--- config.mk ---
export PLATFORM = asap7
export DESIGN_NAME = arb_reg_sca
export DESIGN_NICKNAME = d
export VERILOG_FILES = /design/src/rtl/arb_reg_sca.sv
export SDC_FILE = /design/constraint.sdc
export NUM_CORES = 1
export LEC_CHECK = 0
export ABC_AREA = 1
export BUFFER_PORTS_ARGS = -buffer_cell BUFx2_ASAP7_75t_R
export CORE_MARGIN = 0.75
export CORE_UTILIZATION = 55
export CORNER = BC
export CTS_BUF_LIST = BUFx2_ASAP7_75t_R BUFx4_ASAP7_75t_R BUFx8_ASAP7_75t_R
export CTS_CLUSTER_DIAMETER = 40
export CTS_CLUSTER_SIZE = 24
export DETAILED_ROUTE_END_ITERATION = 10
export HOLD_SLACK_MARGIN = 5.0
export PLACE_DENSITY = 0.83
export SLEW_MARGIN = 10
export SYNTH_ARGS = -nofsm -noshare
export SYNTH_HDL_FRONTEND = slang
export SYNTH_SLANG_ARGS = --single-unit
--- constraint.sdc ---
# times in ps, capacitances in fF
create_clock -name clk -period 255 [get_ports clk]
set_input_delay 12.75 -clock clk [delete_from_list [all_inputs] [get_ports clk]]
set_output_delay 12.75 -clock clk [all_outputs]
set_load 10 [all_outputs]
--- src/rtl/arb_reg_sca.sv ---
// Round-robin arbiter for two write masters and one read master in front of a
// scalar register file, with a register-file clear sequence.
module arb_reg_sca #(
   parameter int unsigned DW = 8,
   parameter int unsigned AW = 3
) (
   input  logic          clk,
   input  logic          rst,
   input  logic          wreq0,
   input  logic [AW-1:0] wdir0,
   input  logic [DW-1:0] wdat0,
   input  logic          wreq1,
   input  logic [AW-1:0] wdir1,
   input  logic [DW-1:0] wdat1,
   input  logic          rreq,
   input  logic [AW-1:0] rdir,
   input  logic          clr,
   output logic          gnt_w0,
   output logic          gnt_w1,
   output logic          gnt_r,
   output logic          reg_wr,
   output logic [AW-1:0] dir_wrs,
   output logic [DW-1:0] data_wr,
   output logic          reg_rd,
   output logic [AW-1:0] reg_sca1,
   output logic          busy
);

   localparam int unsigned NREG = 2**AW;
   localparam logic [1:0] M_W0 = 2'd0;
   localparam logic [1:0] M_W1 = 2'd1;
   localparam logic [1:0] M_R  = 2'd2;

   typedef enum logic {ARB, CLEAR} state_t;

   state_t        state, state_n;
   logic [AW-1:0] cnt, cnt_n;
   logic [1:0]    last, last_n;
   logic          gnt_w0_n, gnt_w1_n, gnt_r_n, reg_wr_n, reg_rd_n, busy_n;
   logic [AW-1:0] dir_wrs_n, reg_sca1_n;
   logic [DW-1:0] data_wr_n;
   logic [2:0]    elig;
   logic          found;
   logic [1:0]    sel, cand;

   // State and registered outputs
   always_ff @(posedge clk) begin
      if (rst) begin
         state    <= ARB;
         cnt      <= '0;
         last     <= M_R;
         gnt_w0   <= 1'b0;
         gnt_w1   <= 1'b0;
         gnt_r    <= 1'b0;
         reg_wr   <= 1'b0;
         reg_rd   <= 1'b0;
         busy     <= 1'b0;
         dir_wrs  <= '0;
         data_wr  <= '0;
         reg_sca1 <= '0;
      end else begin
         state    <= state_n;
         cnt      <= cnt_n;
         last     <= last_n;
         gnt_w0   <= gnt_w0_n;
         gnt_w1   <= gnt_w1_n;
         gnt_r    <= gnt_r_n;
         reg_wr   <= reg_wr_n;
         reg_rd   <= reg_rd_n;
         busy     <= busy_n;
         dir_wrs  <= dir_wrs_n;
         data_wr  <= data_wr_n;
         reg_sca1 <= reg_sca1_n;
      end
   end

   // Next-state, arbitration and next-output logic
   always_comb begin
      state_n    = state;
      cnt_n      = cnt;
      last_n     = last;
      gnt_w0_n   = 1'b0;
      gnt_w1_n   = 1'b0;
      gnt_r_n    = 1'b0;
      reg_wr_n   = 1'b0;
      reg_rd_n   = 1'b0;
      busy_n     = 1'b0;
      dir_wrs_n  = dir_wrs;
      data_wr_n  = data_wr;
      reg_sca1_n = reg_sca1;

      // A master currently showing its grant is not eligible this edge
      elig  = {rreq & ~gnt_r, wreq1 & ~gnt_w1, wreq0 & ~gnt_w0};
      found = 1'b0;
      sel   = last;
      cand  = last;
      for (int k = 0; k < 3; k++) begin
         cand = (cand == M_R) ? M_W0 : cand + 2'd1;
         if (!found && elig[cand]) begin
            found = 1'b1;
            sel   = cand;
         end
      end

      case (state)
         ARB: begin
            if (clr) begin
               state_n   = CLEAR;
               busy_n    = 1'b1;
               reg_wr_n  = 1'b1;
               dir_wrs_n = '0;
               data_wr_n = '0;
               cnt_n     = AW'(1);
            end else if (found) begin
               last_n = sel;
               case (sel)
                  M_W0: begin
                     gnt_w0_n  = 1'b1;
                     reg_wr_n  = 1'b1;
                     dir_wrs_n = wdir0;
                     data_wr_n = wdat0;
                  end
                  M_W1: begin
                     gnt_w1_n  = 1'b1;
                     reg_wr_n  = 1'b1;
                     dir_wrs_n = wdir1;
                     data_wr_n = wdat1;
                  end
                  default: begin
                     gnt_r_n    = 1'b1;
                     reg_rd_n   = 1'b1;
                     reg_sca1_n = rdir;
                  end
               endcase
            end
         end
         CLEAR: begin
            // Index 0 was written on entry; walk the rest, wrapping cnt to 0
            busy_n    = 1'b1;
            reg_wr_n  = 1'b1;
            dir_wrs_n = cnt;
            data_wr_n = '0;
            cnt_n     = cnt + AW'(1);
            if (cnt == AW'(NREG - 1)) state_n = ARB;
         end
      endcase
   end

endmodule

# Word-level counts from Yosys, hierarchy flattened
# Index checks and enable logic that the tools add are counted.
# Widths: inputs -> output; s select.
# totals
regBits,25
out_inout_bits,20
wordCells,82
# op_classes
n_addsub,4
n_lt_le_gt_ge,3
n_eq_ne,8
mux,36
n_bitwise,10
n_reduce_logical,10
# ops
operator,n
$pmux 8 s2,2
$pmux 3 s2,3
$mux 8,2
$mux 1,14
$mux 2,6
$lt 2x3->1 const B,3
$mux 3,3
$not 1->1,7
$add 2x1->2 const B,3
$bmux 1 s2,3
$eq 2x2->1 const B,3
$pmux 1 s2,3
$ne 4x2->1 const B,1
$reduce_and 4->1,1
$reduce_or 4->1,1
$add 3x1->3 const B,1
$and 1x1->1,3
$eq 3x3->1 const B,1
$ne 3x3->1 const B,1
$reduce_and 3->1,1
$eq 2x1->1 const B,1
$logic_and 1x1->1,2
$logic_not 1->1,2
$logic_not 2->1,1
3 further kinds,3

# Longest topological paths before layout
# Gate-level depths: netlist of run 1.
# depth
depth_word,17
ltp_mapped,14
mapped_depth_nobuf,13

# Least setup slack after synthesis of run 1
# OpenSTA, ideal clock, no wires.
# synth_timing
path_type,register -> register
startpoint,reg last[0]
endpoint,reg data_wr[0]
arrival_time_ps,225.6
required_time_ps,243.4
setup_slack_ps,17.9
stages_incl_launch_ff,14
path_buffers,1
period_less_slack_ps,237.1
cell_sequence,DFFHQNx1 -> INVx3 -> NAND2x2 -> NOR2x2 -> NOR3x2 -> NAND2x2 -> INVx3 -> AOI21x1 -> OAI21x1 -> INVx4 -> BUFx12f -> NAND2x2 -> NAND2x1 -> AOI21x1
# synth_via
elab_chain_len,16
elab_cells_between_ends,34
cone_classes,add/sub: 3; eq/ne: 6; mux: 19; reduce/logical: 6
# synth_lines
element,line_no,rtl
"start, declared",38,"logic [1:0] last, last_n;"
"start signal, assigned",64,last <= last_n;
"parallel branches: the longest is 16 deep, another holds $add 2x1->2",-,
"end signal, assigned",72,data_wr <= data_wr_n;
"end, declared",23,"output logic [DW-1:0] data_wr,"
# Several ways; the timed one is not identified. The select of a mux whose other input is x is not followed.
# A chain may end at the register's enable or synchronous reset.

# Worst setup path in the final report of run 1
# Ends and elaborated chain as after synthesis.

==> results of run 1 <==
[critical path: cells and delay by family (launching register included)]
kind | cells | cell delay [ps]
AO/OA/AOI/OAI | 4 | 65
AND/OR/NAND/NOR | 5 | 66
flip-flops | 1 | 51
buffers and inverters | 3 | 50
[worst max-delay path by stage]
stage | slack, ps | cells past startpoint | startpoint | to
finish | 10 | 12 | last[0]$_SDFFE_PP0P_ | data_wr[0]$_SDFFE_PP0P_
detailed placement | 4 | 12 | last[0]$_SDFFE_PP0P_ | data_wr[1]$_SDFFE_PP0P_
CTS | 3 | 12 | last[1]$_SDFFE_PP1P_ | data_wr[1]$_SDFFE_PP0P_
global placement | 10 | 12 | last[0]$_SDFFE_PP0P_ | dir_wrs[0]$_SDFFE_PP0P_
global route | -0.1 | 12 | last[0]$_SDFFE_PP0P_ | data_wr[0]$_SDFFE_PP0P_
floorplan | 18 | 13 | last[0]$_SDFFE_PP0P_ | data_wr[0]$_SDFFE_PP0P_
[per-layer routing]
layer  global-route usage  part of all wire
M7                      0                 0
M6                      0                 0
M5                0.03491             0.061
M4                0.02250             0.059
M3                 0.1933              0.53
M2                 0.1643              0.35
[what timing repair did]
action | CTS | global route
setup buffers | 1 | 2
resized for setup | 1 | 6
pin swaps | 0 | 2
gates cloned | 0 | 2
endpoints found under the setup margin | 7 | 10
hold buffers | 32 | 0
hold endpoints to repair | 17 | 0
[metrics by stage]
step	TNS, ps	util	std cells	hold slack (ps)	cell area [um^2]
floorplan	0	-	205	12.29	24.01
global placement	0	0.6704	301	28.74	28.62
detailed placement	0	0.6704	301	28.91	28.62
CTS	0	0.7353	338	9.588	31.39
global route	-0.09853	0.7459	342	9.322	31.84
finish	0	0.7459	342	8.521	31.84
[layout make-up]
type	count	area (um^2)	share of cell area
timing repair inverter	1	0.07290	0.002289
inverter	56	2.595	0.08150
multi-input combinational	119	13.43	0.4217
sequential	25	7.305	0.2294
clock inverter	1	0.05832	0.001832
timing repair buffer	89	6.765	0.2125
clock buffer	3	0.2187	0.006868
tap	48	1.400	0.04396
[logic make-up (layout without fill, tap and decap cells)]
logic type	Yosys count	in the layout
simple gates	75	75
buf+inv	61	150
compound gates	44	44
flops	25	25
[cell usage after synthesis, types with 3 or more instances]
library cell / number / share of area
NOR2x1_ASAP7_75t_R: 13 / 0.047
NAND2x1_ASAP7_75t_R: 31 / 0.11
OA211x2_ASAP7_75t_R: 3 / 0.015
NOR2x2_ASAP7_75t_R: 4 / 0.024
OAI21x1_ASAP7_75t_R: 9 / 0.044
NAND2x2_ASAP7_75t_R: 14 / 0.085
DFFHQNx1_ASAP7_75t_R: 25 / 0.30
AND2x2_ASAP7_75t_R: 5 / 0.018
INVx3_ASAP7_75t_R: 3 / 0.0091
AOI21x1_ASAP7_75t_R: 24 / 0.12
INVx1_ASAP7_75t_R: 51 / 0.093
AO22x1_ASAP7_75t_R: 3 / 0.016
[state kept, by name, summed over array words and instances, names as in the netlist]
signal	flops
busy	1
reg_rd	1
data_wr	8
reg_wr	1
state	1
cnt	3
gnt_w0	1
reg_sca1	3
dir_wrs	3
last	2
gnt_w1	1
[power by group through the flow]
stage	Combinational (mW)	Sequential (mW)	Clock [mW]
after detailed placement	0.201	0.177	0
final	0.224	0.172	0.0641
after CTS	0.214	0.171	0.0638
after floorplan	0.179	0.177	0
after global routing	0.233	0.172	0.0676
after global placement	0.200	0.177	0
==> flow_results.xml, run 1 <==
<?xml version="1.0" encoding="UTF-8"?>
<metrics>
  <group name="power">
    <metric name="irDropWorstVdd" unit="mV">3.776</metric>
    <metric name="p_sw" unit="mW">0.1984</metric>
    <metric name="leakage" unit="nW">19.55</metric>
    <metric name="power.share.sequential" unit="">0.373</metric>
    <metric name="power_density" unit="nW/um^2">14450</metric>
    <metric name="comb_power_share" unit="">0.488</metric>
    <metric name="total_power" unit="mW">0.4601</metric>
    <metric name="switching_share_of_power" unit="">0.4313</metric>
    <metric name="clockPowerShare" unit="">0.139</metric>
    <metric name="p_int" unit="mW">0.2616</metric>
  </group>
  <group name="logic_synthesis">
    <metric name="synth_xor_xnor_area_share" unit="">0</metric>
    <metric name="synthesis.area_per_instance" unit="um^2">0.1171</metric>
    <metric name="synth.net_count" unit="">236</metric>
    <metric name="fraction_of_the_mapped_netlist_area_in_compound_gates" unit="">0.2155</metric>
    <metric name="synthDistinctLibCells" unit="">27</metric>
    <metric name="ys_seq_area_frac" unit="">0.3036</metric>
    <metric name="synth.ff_latch_count" unit="">25</metric>
    <metric name="synth.cell_area" unit="um^2">24.01</metric>
    <metric name="main_flop_type_after_synthesis" unit="">DFFHQNx1_ASAP7_75t_R</metric>
    <metric name="synthAdderAreaFrac" unit="">0</metric>
    <metric name="largest_family_of_logic_cells_by_synthesized_area" unit="">simple AND/OR/NAND/NOR gates</metric>
    <metric name="synthCells" unit="">205</metric>
    <metric name="synth_simple_gate_area_frac" unit="">0.3437</metric>
    <metric name="yosys_warnings" unit="">1</metric>
    <metric name="synth_async_sr_flop_share" unit="">0</metric>
  </group>
  <group name="clock_network">
    <metric name="h-tree-depth" unit="">1</metric>
    <metric name="tritoncts" unit="">done</metric>
    <metric name="cts_inserted_buffers" unit="">3</metric>
    <metric name="clock_tree.root_cell" unit="">BUFx2_ASAP7_75t_R</metric>
    <metric name="worst_skew_pair.late_latency" unit="ps">37</metric>
    <metric name="clk_pin_slew" unit="ps">32</metric>
    <metric name="cts-root-to-sink-buffers" unit="">2</metric>
    <metric name="clock_sinks" unit="">25</metric>
  </group>
  <group name="grt">
    <metric name="grt_pass1_vias" unit="">1862</metric>
    <metric name="grtUsageTotal" unit="">0.08617</metric>
    <metric name="globalRouteOverflowTotal" unit="">0</metric>
    <metric name="grt_first_pass_wirelength" unit="um">748</metric>
    <metric name="grt_max_degree" unit="">15</metric>
  </group>
  <group name="place">
    <metric name="dp_slack" unit="ps">4.132</metric>
    <metric name="finalWeightedCongestion" unit="">0.5082</metric>
    <metric name="detailed_place_hpwl" unit="um">321.6</metric>
    <metric name="port_buffer_cells" unit="">50</metric>
  </group>
  <group name="run">
    <metric name="maxCapViolCount" unit="">0</metric>
  </group>
  <group name="routing">
    <metric name="detail_route.iter0.violations" unit="">12</metric>
    <metric name="wl_m3" unit="um">233</metric>
    <metric name="detail-route-antenna-nets" unit="">0</metric>
    <metric name="detail_route.vias_per_cell" unit="">5.287</metric>
    <metric name="dr.pass1.iters" unit="">4</metric>
    <metric name="route.detailed.drc" unit="">0</metric>
    <metric name="routed_wirelength" unit="um">440</metric>
    <metric name="detailroute.wirelength.m4" unit="um">26</metric>
    <metric name="routed_via_count" unit="">1808</metric>
    <metric name="routedLengthm2" unit="um">153</metric>
    <metric name="drt-wirelength-per-cell" unit="um">1.287</metric>
  </group>
  <group name="critical_path">
    <metric name="worstPathArrival" unit="ps">271</metric>
    <metric name="timing.critical_path.from_type" unit="">flop</metric>
    <metric name="worstRegToRegCells" unit="">12</metric>
    <metric name="rr_startpoint" unit="">last[0]$_SDFFE_PP0P_</metric>
    <metric name="cp_slowest_stage_delay" unit="ps">51</metric>
    <metric name="critPathMaxFanout" unit="">5</metric>
    <metric name="crit_top_cell" unit="">AOI21x1_ASAP7_75t_R</metric>
    <metric name="path_class" unit="">reg -&gt; reg</metric>
    <metric name="worstPathCellList" unit="">BUFx6f -&gt; NAND2x2 -&gt; NOR2x2 -&gt; NOR3x2 -&gt; NAND2x2 -&gt; INVx3 -&gt; AOI21x1 -&gt; OAI21x1 -&gt; BUFx3 -&gt; AOI21x1 -&gt; NAND2x1 -&gt; AOI21x1</metric>
    <metric name="critical_path_required" unit="ps">281</metric>
    <metric name="critical_path.endpoint_type" unit="">flop</metric>
    <metric name="reg2reg_setup_slack" unit="ps">10</metric>
    <metric name="timing.critical_path.slowest_stage_cell" unit="">DFFHQNx2_ASAP7_75t_R</metric>
    <metric name="regToRegEndpoint" unit="">data_wr[0]$_SDFFE_PP0P_</metric>
  </group>
  <group name="timing">
    <metric name="worstMarginPinSlew" unit="ps">76.12</metric>
    <metric name="finalClockSkew" unit="ps">3.496</metric>
    <metric name="post-route-period-util" unit="">0.9606</metric>
    <metric name="timing.final.setup_violations" unit="">0</metric>
    <metric name="layout_setup_ws" unit="ps">10.04</metric>
    <metric name="fmax" unit="MHz">4082</metric>
    <metric name="timing.max_slew.rel_slack" unit="">0.7621</metric>
    <metric name="timing.final.hold_violations" unit="">0</metric>
    <metric name="final_period_minus_worst_setup_slack" unit="ps">245.0</metric>
    <metric name="report.final.slew_viol_count" unit="">0</metric>
  </group>
  <group name="finish">
    <metric name="antenna_cells" unit="">0</metric>
    <metric name="final_common_cell" unit="">BUFx2_ASAP7_75t_R</metric>
    <metric name="final.fill_count" unit="">198</metric>
    <metric name="mostFrequentLayoutCells" unit="">85 x BUFx2_ASAP7_75t_R, 51 x INVx1_ASAP7_75t_R, 31 x NAND2x1_ASAP7_75t_R, 24 x AOI21x1_ASAP7_75t_R, 24 x DFFHQNx1_ASAP7_75t_R</metric>
    <metric name="areaGrowthSynthToFinish" unit="%">32.61</metric>
    <metric name="layout.nets" unit="">326</metric>
    <metric name="post_route_cells_drive_above_1_share" unit="">0.4524</metric>
  </group>
  <group name="floorplan">
    <metric name="initial_utilization" unit="">0.5625</metric>
    <metric name="die_area" unit="um^2">65.72</metric>
    <metric name="core.rowCount" unit="">24</metric>
    <metric name="pin_count" unit="">51</metric>
    <metric name="chipHeight" unit="um">8.107</metric>
    <metric name="die_x" unit="um">8.107</metric>
    <metric name="placeableCoreArea" unit="um^2">42.69</metric>
  </group>
  <group name="hold_path">
    <metric name="worst_hold_path_startpoint" unit="">rst</metric>
    <metric name="holdCritPathClass" unit="">in -&gt; reg</metric>
    <metric name="hold_path_depth" unit="">3</metric>
    <metric name="hold-path-endpoint" unit="">data_wr[0]$_SDFFE_PP0P_</metric>
  </group>
  <group name="status">
    <metric name="run_status" unit="">finished clean</metric>
  </group>
</metrics>
Note: power is estimated with default switching activity, not from simulation.
==> inputs of run 2 (changes only) <==
--- a/config.mk
+++ b/config.mk
@@ -5,10 +5,10 @@
 export SDC_FILE = /design/constraint.sdc
 export NUM_CORES = 1
 export LEC_CHECK = 0
-export ABC_AREA = 1
+export ABC_AREA = 0
 export BUFFER_PORTS_ARGS = -buffer_cell BUFx2_ASAP7_75t_R
 export CORE_MARGIN = 0.75
-export CORE_UTILIZATION = 55
+export CORE_UTILIZATION = 53
 export CORNER = BC
 export CTS_BUF_LIST = BUFx2_ASAP7_75t_R BUFx4_ASAP7_75t_R BUFx8_ASAP7_75t_R
 export CTS_CLUSTER_DIAMETER = 40
==> run 2 against run 1 <==
Design area down 20%. Die area down 9.2%. Via count down 4.0%. Worst hold slack worse by 1.1 ps. Synthesized cell count down 21%. Core utilization down 5.1 points. Combinational power down 53%. Wire length down 1.4%. Synthesized area down 15%. Sequential power down 3%. Critical path depth down 7. Largest cell class unchanged. Highest routed layer unchanged.
==> flow_results.xml, run 2 <==
<?xml version="1.0" encoding="UTF-8"?>
<metrics>
  <group name="finish">
    <metric name="fin_cells" unit="">262</metric>
    <metric name="final.fill_count" unit="">190</metric>
    <metric name="largest_reg_flops" unit="">8</metric>
    <metric name="mostFrequentLayoutCells" unit="">67 x BUFx2_ASAP7_75t_R, 25 x INVx1_ASAP7_75t_R, 25 x DFFHQNx1_ASAP7_75t_R, 16 x AND5x1_ASAP7_75t_R, 13 x NOR2x1_ASAP7_75t_R</metric>
    <metric name="antenna_cells" unit="">0</metric>
    <metric name="post_route_cells_drive_above_1_share" unit="">0.4908</metric>
    <metric name="layout.nets" unit="">250</metric>
    <metric name="final_core_utilization" unit="">0.6945</metric>
    <metric name="final_common_cell" unit="">BUFx2_ASAP7_75t_R</metric>
    <metric name="areaGrowthSynthToFinish" unit="%">24.78</metric>
    <metric name="largest-register" unit="">data_wr</metric>
  </group>
  <group name="logic_synthesis">
    <metric name="synth_async_sr_flop_share" unit="">0</metric>
    <metric name="synth_top_cell_by_area" unit="">DFFHQNx1_ASAP7_75t_R</metric>
    <metric name="main_flop_type_after_synthesis" unit="">DFFHQNx1_ASAP7_75t_R</metric>
    <metric name="synth.net_count" unit="">192</metric>
    <metric name="synthesis.area_per_instance" unit="um^2">0.1275</metric>
    <metric name="synth.cell_area" unit="um^2">20.53</metric>
    <metric name="synthCells" unit="">161</metric>
    <metric name="ys_seq_area_frac" unit="">0.3551</metric>
    <metric name="yosys_warnings" unit="">1</metric>
    <metric name="synthDistinctLibCells" unit="">30</metric>
    <metric name="synth_top_cells_by_area" unit="">DFFHQNx1_ASAP7_75t_R 36%, AND5x1_ASAP7_75t_R 9.1%, NOR2x1_ASAP7_75t_R 5.5%</metric>
    <metric name="ys_top_cells_by_count" unit="">25 x DFFHQNx1_ASAP7_75t_R, 25 x INVx1_ASAP7_75t_R, 16 x AND5x1_ASAP7_75t_R</metric>
    <metric name="synth.ff_latch_count" unit="">25</metric>
    <metric name="synth_top_area_share" unit="">0.3551</metric>
  </group>
  <group name="critical_path">
    <metric name="timing.critical_path.from_type" unit="">flop</metric>
    <metric name="path_class" unit="">reg -&gt; reg</metric>
    <metric name="critical_path_required" unit="ps">285</metric>
    <metric name="critical_path.endpoint_type" unit="">flop</metric>
    <metric name="rr_startpoint" unit="">gnt_w1$_SDFF_PP0_</metric>
    <metric name="worst_setup_path_startpoint" unit="">gnt_w1$_SDFF_PP0_</metric>
    <metric name="worstPathArrival" unit="ps">217</metric>
    <metric name="critPathMaxFanout" unit="">12</metric>
  </group>
  <group name="power">
    <metric name="leakage" unit="nW">15.12</metric>
    <metric name="total_power" unit="mW">0.3381</metric>
    <metric name="irDropWorstVdd" unit="mV">3.709</metric>
    <metric name="power_density" unit="nW/um^2">13200</metric>
  </group>
  <group name="clock_network">
    <metric name="h-tree-depth" unit="">1</metric>
    <metric name="tritoncts" unit="">done</metric>
    <metric name="cts-root-to-sink-buffers" unit="">2</metric>
    <metric name="clock_tree.root_cell" unit="">BUFx2_ASAP7_75t_R</metric>
    <metric name="cts.repair_timing.setup_buffer_count" unit="">0</metric>
    <metric name="cts-hold-fix-buffers" unit="">13</metric>
    <metric name="count_of_cells_resized_by_post_cts_repair" unit="">0</metric>
    <metric name="clk_pin_slew" unit="ps">33</metric>
    <metric name="cts_inserted_buffers" unit="">3</metric>
    <metric name="worst_skew_pair.late_latency" unit="ps">37</metric>
    <metric name="clock_sinks" unit="">25</metric>
  </group>
  <group name="timing">
    <metric name="fmax" unit="MHz">5341</metric>
    <metric name="finalClockSkew" unit="ps">3.338</metric>
    <metric name="layout_setup_ws" unit="ps">67.76</metric>
    <metric name="timing.max_slew.rel_slack" unit="">0.7775</metric>
    <metric name="timing.final.hold_violations" unit="">0</metric>
    <metric name="setup_tns" unit="ps">0</metric>
    <metric name="final_period_minus_worst_setup_slack" unit="ps">187.2</metric>
    <metric name="grt_setup_unrepaired" unit="">no</metric>
    <metric name="worstMarginPinSlew" unit="ps">71.21</metric>
    <metric name="post-route-period-util" unit="">0.7343</metric>
    <metric name="timing.final.setup_violations" unit="">0</metric>
    <metric name="report.final.slew_viol_count" unit="">0</metric>
  </group>
  <group name="grt">
    <metric name="globalRouteOverflowTotal" unit="">0</metric>
    <metric name="grt_first_pass_wirelength" unit="um">686</metric>
    <metric name="grt_pass1_vias" unit="">1596</metric>
    <metric name="grt_max_degree" unit="">27</metric>
    <metric name="grtUsageTotal" unit="">0.08925</metric>
  </group>
  <group name="place">
    <metric name="detailed_place_hpwl" unit="um">315.3</metric>
    <metric name="finalWeightedCongestion" unit="">0.5442</metric>
    <metric name="post-place-cells" unit="">244</metric>
    <metric name="dp_slack" unit="ps">73.65</metric>
    <metric name="port_buffer_cells" unit="">50</metric>
  </group>
  <group name="hold_path">
    <metric name="worst_hold_path_startpoint" unit="">rst</metric>
    <metric name="holdCritPathClass" unit="">in -&gt; reg</metric>
  </group>
  <group name="floorplan">
    <metric name="chipHeight" unit="um">7.723</metric>
    <metric name="placeableCoreArea" unit="um^2">36.89</metric>
    <metric name="die_x" unit="um">7.723</metric>
    <metric name="pin_count" unit="">51</metric>
    <metric name="die_area" unit="um^2">59.64</metric>
    <metric name="core.rowCount" unit="">22</metric>
    <metric name="initial_utilization" unit="">0.5565</metric>
  </group>
  <group name="status">
    <metric name="run_status" unit="">finished clean</metric>
  </group>
  <group name="routing">
    <metric name="drt-wirelength-per-cell" unit="um">1.656</metric>
    <metric name="routed_via_count" unit="">1735</metric>
    <metric name="routed_wirelength" unit="um">434</metric>
    <metric name="detail_route.iter0.violations" unit="">49</metric>
    <metric name="dr.pass1.iters" unit="">2</metric>
    <metric name="detail_route.vias_per_cell" unit="">6.622</metric>
    <metric name="detail-route-antenna-nets" unit="">0</metric>
    <metric name="route.detailed.drc" unit="">0</metric>
  </group>
  <group name="run">
    <metric name="maxCapViolCount" unit="">0</metric>
  </group>
</metrics>
## run 2: worst max-delay path, stage by stage, from the launching register on
cell and delay [ps]:
DFFHQNx1_ASAP7_75t_R 51, OA211x2_ASAP7_75t_R 36, AOI22x1_ASAP7_75t_R 33, OA21x2_ASAP7_75t_R 25, OA31x2_ASAP7_75t_R 19, BUFx2_ASAP7_75t_R 12
## run 2: path summary, 6_finish.rpt
path	end	slack, ps	cells after the start
min reg2reg	cnt[1]$_SDFFE_PP0P_	51	1
min	last[1]$_SDFFE_PP1P_	7	3
max	dir_wrs[2]$_SDFFE_PP0P_	68	5
max reg2reg	dir_wrs[2]$_SDFFE_PP0P_	68	5
## run 2: area by class of cell
class                           instances  area, um^2  share of cell area
Clock inverter                          1     0.05832            0.002277
Multi-Input combinational cell         97       10.83              0.4229
Sequential cell                        25       7.290              0.2846
Clock buffer                            3      0.2187            0.008537
Tap cell                               44       1.283             0.05009
Inverter                               28       1.268             0.04952
Timing Repair Buffer                   64       4.666              0.1821
## run 2: power by group
| part | switching, mW | total (mW) | internal [mW] | leakage, nW |
|---|---|---|---|---|
| Sequential | 0.00792 | 0.167 | 0.159 | 4.03 |
| Combinational | 0.0641 | 0.106 | 0.0424 | 10.9 |
| Clock | 0.0474 | 0.0650 | 0.0176 | 0.163 |
## run 2: cell families (layout without fill, tap and decap cells)
logic type,after synthesis,count (layout),synth area share
AND/OR/NAND/NOR,62,62,0.3082
flip-flops,25,25,0.3551
buffers and inverters,39,96,0.1172
AO/OA/AOI/OAI,35,35,0.2195
## run 2: metal layers
| layer | wire length [um] | GRT usage | part of all wire |
|---|---|---|---|
| M3 | 202 | 0.1823 | 0.47 |
| M4 | 54 | 0.02776 | 0.12 |
| M5 | 23 | 0.02707 | 0.053 |
| M7 | 0 | 0 | 0 |
| M2 | 155 | 0.1959 | 0.36 |
| M6 | 0 | 0 | 0 |
## run 2: stage by stage
stage                     cell area (um^2)  hold slack [ps]
final                                25.62            7.403
after global routing                 25.62            6.856
after CTS                            25.54            5.211
after detailed placement             24.32            32.48
after global placement               24.32            31.55
after floorplan                      20.53            23.61
